<file path="config.mk">
export PLATFORM = ihp-sg13g2
export DESIGN_NAME = instruction_fetch_flat
export DESIGN_NICKNAME = d
export VERILOG_FILES = /design/src/rtl/instruction_fetch_if.sv /design/src/rtl/instruction_fetch.sv /design/src/flat_wrapper.sv
export SDC_FILE = /design/constraint.sdc
export NUM_CORES = 1
export LEC_CHECK = 0
export CAP_MARGIN = 30
export CELL_PAD_IN_SITES_DETAIL_PLACEMENT = 0
export CELL_PAD_IN_SITES_GLOBAL_PLACEMENT = 2
export CORE_MARGIN = 25
export CORE_UTILIZATION = 39
export CTS_BUF_LIST = sg13g2_buf_4
export CTS_CLUSTER_DIAMETER = 30
export DETAILED_ROUTE_END_ITERATION = 16
export DONT_BUFFER_PORTS = 1
export HOLD_SLACK_MARGIN = 0.1
export PLACE_DENSITY = 0.9
export SYNTH_ARGS = -nofsm -noshare
export SYNTH_HDL_FRONTEND = slang
export SYNTH_SLANG_ARGS = --single-unit
</file>
<file path="constraint.sdc">
create_clock -name clk -period 1.4 [get_ports clk]
set_clock_uncertainty 0.15 [all_clocks]
set_input_delay 0.14 -clock clk [delete_from_list [all_inputs] [get_ports clk]]
set_output_delay 0.14 -clock clk [all_outputs]
set_load 0.1 [all_outputs]
</file>
<file path="src/rtl/instruction_fetch_if.sv">
// Fetch-stage bus bundle: instruction-memory req/ack port plus the decode-side
// instruction/branch handshake. master = fetch unit, slave = memory/decode side.
interface instruction_fetch_if #(
  parameter int unsigned ADDR_W = 8
);
  logic [ADDR_W-1:0] memAddr;
  logic              memReq;
  logic              memAck;
  logic [7:0]        memData;
  logic [7:0]        inst;
  logic              instValid;
  logic              instTaken;
  logic              branch;
  logic [ADDR_W-1:0] branchAddr;
  logic              halted;

  modport master (
    output memAddr, memReq, inst, instValid, halted,
    input  memAck, memData, instTaken, branch, branchAddr
  );

  modport slave (
    input  memAddr, memReq, inst, instValid, halted,
    output memAck, memData, instTaken, branch, branchAddr
  );
endinterface

</file>
<file path="src/rtl/instruction_fetch.sv">
// Instruction sequencer: PC, req/ack fetch from instruction memory, and holding
// of the fetched byte for decode. Define HALT_EN to make 8'hFF a halt opcode.
module instruction_fetch #(
  parameter int unsigned       ADDR_W   = 8,
  parameter logic [ADDR_W-1:0] PC_RESET = '0
) (
  input  logic                clk,
  input  logic                rstN,
  instruction_fetch_if.master bus
);

`ifdef HALT_EN
  typedef enum logic [1:0] {S_REQ, S_VALID, S_HALT} state_t;
`else
  typedef enum logic [1:0] {S_REQ, S_VALID} state_t;
`endif

  state_t            r_state;
  logic [ADDR_W-1:0] r_pc;
  logic [7:0]        r_instReg;
  logic              r_memReq;
  logic              r_instValid;
  logic              w_accept;
`ifdef HALT_EN
  logic              r_halted;
`endif

  // memReq is registered low out of reset, so the first REQ cycle after
  // release cannot accept an ack; acceptance is gated by the visible request.
  assign w_accept = r_memReq & bus.memAck;

  always_ff @(posedge clk or negedge rstN) begin
    if (!rstN) begin
      r_state     <= S_REQ;
      r_pc        <= PC_RESET;
      r_instReg   <= '0;
      r_memReq    <= 1'b0;
      r_instValid <= 1'b0;
`ifdef HALT_EN
      r_halted    <= 1'b0;
`endif
    end else begin
      case (r_state)
        S_REQ: begin
          if (w_accept) begin
            r_instReg   <= bus.memData;
            r_pc        <= r_pc + 1'b1;
            r_memReq    <= 1'b0;
            r_instValid <= 1'b1;
            r_state     <= S_VALID;
          end else begin
            r_memReq <= 1'b1;
          end
        end
        S_VALID: begin
          if (bus.instTaken) begin
`ifdef HALT_EN
            if (r_instReg == 8'hFF) begin
              r_instValid <= 1'b0;
              r_halted    <= 1'b1;
              r_state     <= S_HALT;
            end else
`endif
            begin
              if (bus.branch) r_pc <= bus.branchAddr;
              r_instValid <= 1'b0;
              r_memReq    <= 1'b1;
              r_state     <= S_REQ;
            end
          end
        end
`ifdef HALT_EN
        S_HALT: begin
          r_state <= S_HALT;
        end
`endif
        default: begin
          r_state <= S_REQ;
        end
      endcase
    end
  end

  // Reset also kills the request combinationally so an in-flight fetch drops at once.
  assign bus.memReq    = r_memReq & rstN;
  assign bus.memAddr   = r_pc;
  assign bus.instValid = r_instValid;
  assign bus.inst      = r_instValid ? r_instReg : 8'h00;
`ifdef HALT_EN
  assign bus.halted    = r_halted;
`else
  assign bus.halted    = 1'b0;
`endif

endmodule

</file>
<file path="src/flat_wrapper.sv">
// flat-port wrapper written by rule: the top's interface ports become plain ports
module instruction_fetch_flat 
#(
  parameter int unsigned       ADDR_W   = 8,
  parameter logic [ADDR_W-1:0] PC_RESET = '0
)
  (clk, rstN, bus_memAddr, bus_memReq, bus_inst, bus_instValid, bus_halted, bus_memAck, bus_memData, bus_instTaken, bus_branch, bus_branchAddr);
  instruction_fetch_if #(.ADDR_W(ADDR_W)) bus_i ();
  input  logic clk;
  input  logic rstN;
  output wire logic [$bits(bus_i.memAddr)-1:0] bus_memAddr;
  output wire logic [$bits(bus_i.memReq)-1:0] bus_memReq;
  output wire logic [$bits(bus_i.inst)-1:0] bus_inst;
  output wire logic [$bits(bus_i.instValid)-1:0] bus_instValid;
  output wire logic [$bits(bus_i.halted)-1:0] bus_halted;
  input wire logic [$bits(bus_i.memAck)-1:0] bus_memAck;
  input wire logic [$bits(bus_i.memData)-1:0] bus_memData;
  input wire logic [$bits(bus_i.instTaken)-1:0] bus_instTaken;
  input wire logic [$bits(bus_i.branch)-1:0] bus_branch;
  input wire logic [$bits(bus_i.branchAddr)-1:0] bus_branchAddr;
  assign bus_memAddr = bus_i.memAddr;
  assign bus_memReq = bus_i.memReq;
  assign bus_inst = bus_i.inst;
  assign bus_instValid = bus_i.instValid;
  assign bus_halted = bus_i.halted;
  assign bus_i.memAck = bus_memAck;
  assign bus_i.memData = bus_memData;
  assign bus_i.instTaken = bus_instTaken;
  assign bus_i.branch = bus_branch;
  assign bus_i.branchAddr = bus_branchAddr;
  instruction_fetch #(.ADDR_W(ADDR_W), .PC_RESET(PC_RESET)) u_core (.clk(clk), .rstN(rstN), .bus(bus_i));
endmodule
</file>
==> results.toml, run 1 <==
[timing]
tightest_slew_ns = 0.452
rsz0062_at_grt = "no"
hold_viol_final = 0
slew_headroom_pct = 82.0
fmax_ghz = 0.772
setup_slack_ns = 0.105
min_period_ns = 1.29
final_max_slew_viol_count = 0
setup_viol = 0
tns_ns = 0
drv_fanout = 0
finalCritPeriodShare_pct = 92.5

[synth]
netlist_area_um2 = 1730
syn-num-nets = 121
synth.yosys.seq_area_share_pct = 50.9
ys_seq_elements = 18
syn_avg_cell_area_um2 = 17.3
synth_ff_type = "dfrbpq_1"
synth.top_cells.by_count = "18 x dfrbpq_1, 14 x nor2_1, 10 x mux2_1"
yosysTopAreaCell = "dfrbpq_1"
synth_top_area_share_pct = 50.9
yosys_warnings = 1
yosys.cell_types.count = 25
synth.most_common_cell = "dfrbpq_1"
synth_cells = 100
synthTopCellsByArea = "dfrbpq_1 51%, mux2_1 10%, nor2_1 5.9%"

[pwr]
cellLeakagePower_nw = 132
powerDensity_nw_per_um2 = 1170
peakVddDrop_uv = 10600

[clock_tree]
clk_pin_slew_worst_paths_ns = 0.04
cts_hold_buf = 22
post-cts-setup-buffers = 0
clock-sinks = 18
clock_latency_ns = 0.18
cts-resized-gates = 0
h-tree-depth = 2
tritoncts = "done"
numCtsBuffers = 5
cts_buffer_depth = 2
clockRootBuffer = "buf_4"

[place]
io_buffers = 0
dp_hpwl_um = 3100
place_ws_ns = 0.281
place.gp.congestion = 0.477

[drt]
wl_metal2_um = 2380
vias = 855
wl_metal4_um = 32
drt_iter0_drc = 66
avgViaCountPerCell = 5.86
drtAntennaViolNets = 0
wl_metal3_um = 1750
wirelength_um = 4160
dr.pass1.iters = 4
wl_per_cell_um = 28.5
drc = 0

[hold_path]
hp-class = "input pin to flop"

[floorplan]
dieWidth_um = 117
fp.dieH_um = 117
tap_cells = 0
io_pins = 40
die_area_um2 = 13600
coreArea_um2 = 4230
start_util_pct = 41.0
rows = 17

[global_routing]
grt_pass1_wl_um = 6510
first_global_vias = 921
grt_max_degree = 19
grt_overflow = 0
grtUsageTotal_pct = 4.37
antenna_found_initial = 0

[critical_path]
crit_arrival_ns = 1.00
critPathRequiredTime_ns = 1.11
worstSetupEndpointType = "output pin"
criticalPathCategory = "flop to output pin"
path_max_fanout = 8
start_kind = "flop"

[cells_and_area]
finalNetCount = 166
layout-drive-gt1-share_pct = 18.5
filler_cell_count = 225
area_delta_synth_final_pct = 43.2
final_util_pct = 58.7
diodes = 0

[outcome]
status = "finished, final reports clean"

[flow_run]
cap_viol_max_count = 0
## state kept, by name, summed over array words and instances, names as in the netlist
name / flops
u_core.bus.memAddr: 8
u_core.r_instReg: 8
u_core.bus.instValid: 1
u_core.r_memReq: 1
## path summary, 6_finish.rpt
check / startpoint / to / slack, ns / cells past startpoint
max reg2reg: u_core.bus.instValid$_DFFE_PN0P_ / u_core.bus.instValid$_DFFE_PN0P_ / 0.16 / 4
max in group asynchronous: rstN / u_core.r_memReq$_DFFE_PN0P_ / 0.45 / 2
min in group asynchronous: rstN / u_core.r_instReg[5]$_DFFE_PN0P_ / 0.35 / 1
max: u_core.bus.instValid$_DFFE_PN0P_ / bus_inst[5] / 0.11 / 3
min: bus_memAck / u_core.bus.memAddr[5]$_DFFE_PN0P_ / 0.12 / 3
min reg2reg: u_core.r_instReg[4]$_DFFE_PN0P_ / u_core.r_instReg[4]$_DFFE_PN0P_ / 0.17 / 1
## per-stage QoR
stage               hold WS, ns  std cells  area, um^2  power (W)
floorplan                0.0638        100        1750    0.00224
global placement         0.0686        114        2020    0.00259
detailed placement       0.0704        114        2020    0.00261
CTS                       0.114        144        2460    0.00293
global route              0.137        146        2480    0.00306
finish                    0.124        146        2480    0.00291
## area by class of cell
type                       instances  area [um^2]  area share [%]
clock buffer                       5         72.6            2.93
clock inverter                     3         16.3           0.659
inverter                           7         38.1            1.54
multi-input combinational         68          748            30.2
sequential                        18          889            35.9
tie                                1         7.26           0.293
timing repair buffer              44          708            28.6
## critical path, stage by stage, from the launching register on
cell and delay [ns]:
dfrbpq_1 0.22, buf_1 0.13, buf_1 0.17, and2_2 0.29
## logic make-up (layout without fill, tap and decap cells)
group | Yosys count | after routing | share of synthesized area [%]
other cells | 1 | 1 | 0.419
compound gates | 16 | 16 | 9.85
buf+inv | 13 | 59 | 6.29
simple gates | 42 | 42 | 22.0
flops | 18 | 18 | 50.9
mux | 10 | 10 | 10.5
## routing by layer
metal   GRT usage, %  part of all wire, %
Metal4         0.135                 0.77
Metal3          6.37                   42
Metal2          11.6                   57
Metal5             0                    0
## power by group
part | internal [W] | switching [W]
Combinational | 0.000510 | 0.000987
Sequential | 0.00103 | 0.000129
Clock | 0.000138 | 0.000119
## placed cells by master (no fill, tap or decap)
cell type,Yosys,routed
dlygate4sd3_1,0,22
a21o_1,2,2
buf_8,1,2
and4_2,1,1
nor2_1,14,14
nand2_1,3,3
inv_1,7,10
and2_1,9,1
tielo,1,1
buf_1,2,14
nor3_2,1,1
dfrbpq_1,18,14
a22oi_1,1,1
mux2_1,10,10
buf_4,1,5
nand3b_1,1,1
o21ai_1,5,5
nor3_1,2,2
and3_1,2,2
dfrbpq_2,0,4
buf_2,2,2
and2_2,0,8
a221oi_1,3,3
nand4_1,1,1
a21oi_1,5,5
nand2b_1,1,1
buf_16,0,4
nand3_1,5,5
nor4_1,2,2
(Power assumes the default switching activity.)
==> run 2, diff against run 1 <==
ABC_AREA = 1   (was default)
CAP_MARGIN = 20   (was 30)
CORE_UTILIZATION = 38   (was 39)
==> results.toml, run 2 <==
[outcome]
status = "finished, final reports clean"

[synth]
synth_top_area_share_pct = 52.0
yosys_warnings = 1
synth.yosys.seq_area_share_pct = 52.0
syn-num-nets = 128
synthTopCellsByArea = "dfrbpq_1 52%, mux2_1 8.6%, nand2_1 8.6%"
synth_comb_area_leader = "simple AND/OR/NAND/NOR gates"
synth_xor_area_share_pct = 0
synth_cells = 107
synth_ff_type = "dfrbpq_1"
yosys-mux-area-fraction_pct = 8.57
yosysTopAreaCell = "dfrbpq_1"
netlist_area_um2 = 1690
ys_seq_elements = 18
synthSimpleGateAreaFrac_pct = 19.0
synth_compound_area_share_pct = 9.95
synth.most_common_cell = "nand2_1"
syn_avg_cell_area_um2 = 15.8
synth.top_cells.by_count = "20 x nand2_1, 18 x dfrbpq_1, 17 x inv_1"
yosys.cell_types.count = 20

[timing]
whs_ns = 0.112
final_max_slew_viol_count = 0
drv_fanout = 0
min_period_ns = 1.37
finalCritPeriodShare_pct = 97.9
tightest_slew_ns = 0.445
setup_viol = 0
slew_headroom_pct = 82.3
fmax_ghz = 0.730
hold_viol_final = 0

[pwr]
cellLeakagePower_nw = 134
powerDensity_nw_per_um2 = 1200
peakVddDrop_uv = 6520

[critical_path]
crit_path_start = "u_core.bus.instValid$_DFFE_PN0P_"
rr_startpoint = "u_core.bus.instValid$_DFFE_PN0P_"
reg2reg_depth = 6
path_max_fanout = 7
crit_arrival_ns = 1.29
criticalPathCategory = "flop to flop"
critPathRequiredTime_ns = 1.32
r2r_setup_slack_ns = 0.03
regToRegEndpoint = "u_core.bus.memAddr[0]$_DFFE_PN0P_"
worstSetupEndpointType = "flop"
start_kind = "flop"

[place]
dp_hpwl_um = 2960
place_inst = 124
io_buffers = 0
place.gp.congestion = 0.491

[drt]
drt_iter0_drc = 35
avgViaCountPerCell = 5.16
vias = 821
dr.pass1.iters = 4
wirelength_um = 4050
drtAntennaViolNets = 0
wl_per_cell_um = 25.4
drc = 0

[flow_run]
cap_viol_max_count = 0

[clock_tree]
tritoncts = "done"
clock-sinks = 18
cts_buffer_depth = 2
clk_pin_slew_worst_paths_ns = 0.04
clock_latency_ns = 0.18
numCtsBuffers = 5
h-tree-depth = 2
clockRootBuffer = "buf_4"

[cells_and_area]
mostFrequentLayoutCells = "22 x dlygate4sd3_1, 20 x nand2_1, 19 x inv_1, 18 x buf_1, 15 x dfrbpq_1"
mostFrequentLayoutCell = "dlygate4sd3_1"
area_delta_synth_final_pct = 42.7
layout-drive-gt1-share_pct = 13.8
final_util_pct = 56.8
final_cells = 159
finalNetCount = 180
diodes = 0

[floorplan]
io_pins = 40
rows = 17
fp.dieH_um = 117
dieWidth_um = 117
start_util_pct = 39.8
coreArea_um2 = 4260
tap_cells = 0
die_area_um2 = 13600

[hold_path]
hold_path_end = "u_core.bus.memAddr[3]$_DFFE_PN0P_"
hp-class = "input pin to flop"
holdPathStages = 4
hp-start = "bus_memAck"

[global_routing]
grt_pass1_wl_um = 5940
grt_overflow = 0
antenna_found_initial = 0
grtUsageTotal_pct = 4.02
first_global_vias = 875
grt_max_degree = 19
-- run 2: area by class of cell --
| cell class | instances | area, um^2 |
|---|---|---|
| Sequential cell | 18 | 887 |
| Timing Repair Buffer | 49 | 688 |
| Clock inverter | 2 | 10.9 |
| Multi-Input combinational cell | 65 | 635 |
| Fill cell | 240 | 1840 |
| Tie cell | 1 | 7.26 |
| Clock buffer | 5 | 72.6 |
| Inverter | 19 | 118 |
-- run 2: critical path, cell delays in order (launching register included) --
cell           delay [ns]
dfrbpq_2             0.22
inv_8                0.04
nand3_1              0.13
buf_2                0.12
o21ai_1              0.13
a22oi_1              0.08
dlygate4sd3_1        0.39
-- run 2: what timing repair did --
action,CTS,global route
hold buffers,21,1
setup buffers,0,4
resized for setup,0,1
setup endpoints to repair,0,1
hold endpoints to repair,36,1
-- run 2: where the power goes --
group / switching (W) / total [W] / internal [W]
Combinational: 0.00105 / 0.00150 / 0.000451
Clock: 0.000121 / 0.000257 / 0.000135
Sequential: 0.000105 / 0.00114 / 0.00103
Total: 0.00127 / 0.00289 / 0.00162
-- run 2: how the worst max path moves through the flow --
stage | slack, ns | endpoint
floorplan | 0.002 | u_core.bus.memAddr[7]$_DFFE_PN0P_
global placement | 0.33 | u_core.bus.memAddr[7]$_DFFE_PN0P_
detailed placement | 0.27 | u_core.bus.memAddr[7]$_DFFE_PN0P_
CTS | 0.006 | u_core.bus.memAddr[0]$_DFFE_PN0P_
global route | -0.01 | u_core.bus.memAddr[0]$_DFFE_PN0P_
finish | 0.03 | u_core.bus.memAddr[0]$_DFFE_PN0P_
-- run 2: metal layers --
layer / vias up / wire length (um) / GRT usage, %
Metal5: - / 0 / 0
Metal4: 0 / 9 / 0
Metal3: 6 / 1710 / 6.09
Metal2: 355 / 2330 / 10.5
Metal1: 460 / - / -
-- run 2: cell families after synthesis --
logic type,after synthesis
AOI/OAI and AO/OA,18
buffers and inverters,23
DFF,18
muxes,8
other,1
and+or+nand+nor,39
-- run 2: stage by stage --
stage                     setup slack (ns)  TNS, ns  power, W  area [um^2]
after floorplan                    0.00240        0   0.00223         1700
after global placement               0.326        0   0.00255         1930
after detailed placement             0.271        0   0.00257         1930
after CTS                          0.00632        0   0.00289         2360
after global routing               -0.0120  -0.0120   0.00303         2420
final                               0.0296        0   0.00289         2420
==> run 3, diff against run 2 <==
clock period = 1.3 ns   (was 1.4 ns; I/O delays follow)
==> results.toml, run 3 (synthesized netlist as in run 2, its figures left out) <==
[floorplan]
coreArea_um2 = 4260
rows = 17
io_pins = 40
die_area_um2 = 13600
start_util_pct = 39.8
fp.dieH_um = 117
tap_cells = 0
dieWidth_um = 117

[timing]
fmax_ghz = 0.811
slew_headroom_pct = 81.9
drv_fanout = 0
tns_ns = 0
setup_viol = 0
tightest_slew_ns = 0.454
hold_viol_final = 0
finalCritPeriodShare_pct = 94.9
min_period_ns = 1.23
final_max_slew_viol_count = 0
rsz0062_at_grt = "no"

[pwr]
powerDensity_nw_per_um2 = 1300
internal_power_w = 0.00174
p_seq_share_pct = 40.0
switching_share_pct = 44.2
peakVddDrop_uv = 30000
power_frac_comb_pct = 50.9
cellLeakagePower_nw = 135
power.switching_w = 0.00138
pwr-share-clk_pct = 9.1

[place]
placed_area_um2 = 1950
place.gp.congestion = 0.510
dp_hpwl_um = 3000
io_buffers = 0

[critical_path]
max_stage_delay_ns = 0.36
crit_arrival_ns = 1.16
slowest_stage = "dlygate4sd3_1"
crit_path_frequent_cell = "dlygate4sd3_1"
path_max_fanout = 4
critPathRequiredTime_ns = 1.22
start_kind = "input pin"
crit_chain = "dlygate4sd3_1, nand3_1, buf_1, nand2b_1, dlygate4sd3_1"
worstSetupEndpointType = "flop"
criticalPathCategory = "input pin to flop"

[flow_run]
cap_viol_max_count = 0

[global_routing]
grtUsageTotal_pct = 4.37
grt_max_degree = 19
first_global_vias = 910
grt_pass1_wl_um = 6300
grt_overflow = 0
antenna_found_initial = 0

[hold_path]
hp-class = "flop to flop"

[clock_tree]
post-cts-setup-buffers = 0
clockRootBuffer = "buf_4"
clock-sinks = 18
cts_buffer_depth = 2
clock_latency_ns = 0.19
h-tree-depth = 2
cts-resized-gates = 0
tritoncts = "done"
numCtsBuffers = 5
clk_pin_slew_worst_paths_ns = 0.04
cts_hold_buf = 21

[cells_and_area]
finalNetCount = 176
filler_cell_count = 247
mostFrequentLayoutCell = "dlygate4sd3_1"
diodes = 0
area_delta_synth_final_pct = 41.4
mostFrequentLayoutCells = "21 x dlygate4sd3_1, 20 x nand2_1, 20 x inv_1, 12 x buf_1, 12 x dfrbpq_1"
layout-drive-gt1-share_pct = 17.9
design_area_um2 = 2400

[outcome]
status = "finished, final reports clean"

[drt]
drt_iter0_drc = 67
dr.pass1.iters = 2
drc = 0
wl_per_cell_um = 26.4
avgViaCountPerCell = 5.26
vias = 820
wirelength_um = 4120
drtAntennaViolNets = 0
==> run 3: cell types whose count changed in the layout (fill, tap and decap cells not counted) <==
cell | before | now
inv_1 | 19 | 20
dfrbpq_1 | 15 | 12
dlygate4sd3_1 | 22 | 21
buf_2 | 1 | 4
buf_1 | 18 | 12
dfrbpq_2 | 3 | 6
==> run 3: cell type report <==
class | count | area [um^2] | area share [%]
clock buffer | 5 | 72.6 | 3.03
clock inverter | 3 | 16.3 | 0.681
inverter | 19 | 118 | 4.92
multi-input combinational | 65 | 635 | 26.5
sequential | 18 | 893 | 37.2
tie | 1 | 7.26 | 0.303
timing repair buffer | 45 | 655 | 27.3
==> run 3: final timing paths <==
check                                            startpoint                                to  slack, ns  cells past startpoint
setup / recovery                                 bus_memAck  u_core.bus.instValid$_DFFE_PN0P_       0.07                      5
hold / removal                  u_core.r_memReq$_DFFE_PN0P_       u_core.r_memReq$_DFFE_PN0P_       0.15                      2
setup reg to reg           u_core.bus.instValid$_DFFE_PN0P_  u_core.bus.instValid$_DFFE_PN0P_       0.09                      5
hold reg to reg                 u_core.r_memReq$_DFFE_PN0P_       u_core.r_memReq$_DFFE_PN0P_       0.15                      2
max in group asynchronous                              rstN   u_core.r_instReg[3]$_DFFE_PN0P_       0.35                      2
min in group asynchronous                              rstN   u_core.r_instReg[5]$_DFFE_PN0P_       0.35                      1
==> run 3: routing by layer <==
metal	GRT usage, %	up-vias	routed length, um
Metal1	-	453	-
Metal2	12.1	363	2490
Metal3	6.09	4	1590
Metal4	0	0	39
Metal5	0	-	0
==> run 3: worst max-delay path: cells and delay by family <==
family	cells	cell delay, ns
buffers and inverters	3	0.84
and+or+nand+nor	2	0.18
==> run 3: stage by stage <==
stage          util, %  setup slack, ns  cells  power, W  hold WS [ns]
2_1_floorplan        -           0.0257    107   0.00241        0.0770
3_3_place_gp      45.8            0.228    125   0.00277        0.0881
3_5_place_dp      45.8            0.192    125   0.00279        0.0881
4_1_cts           56.0           0.0668    154   0.00314         0.153
5_1_grt           56.3          0.00882    156   0.00328         0.173
6_report          56.3           0.0664    156   0.00312         0.153
==> run 3: power groups by stage <==
stage | clock network, W | logic, W | registers, W
4_1_cts | 0.000293 | 0.00160 | 0.00125
3_3_place_gp | 0 | 0.00153 | 0.00124
5_1_grt | 0.000315 | 0.00169 | 0.00127
3_5_place_dp | 0 | 0.00154 | 0.00125
6_report | 0.000284 | 0.00159 | 0.00125
2_1_floorplan | 0 | 0.000742 | 0.00167
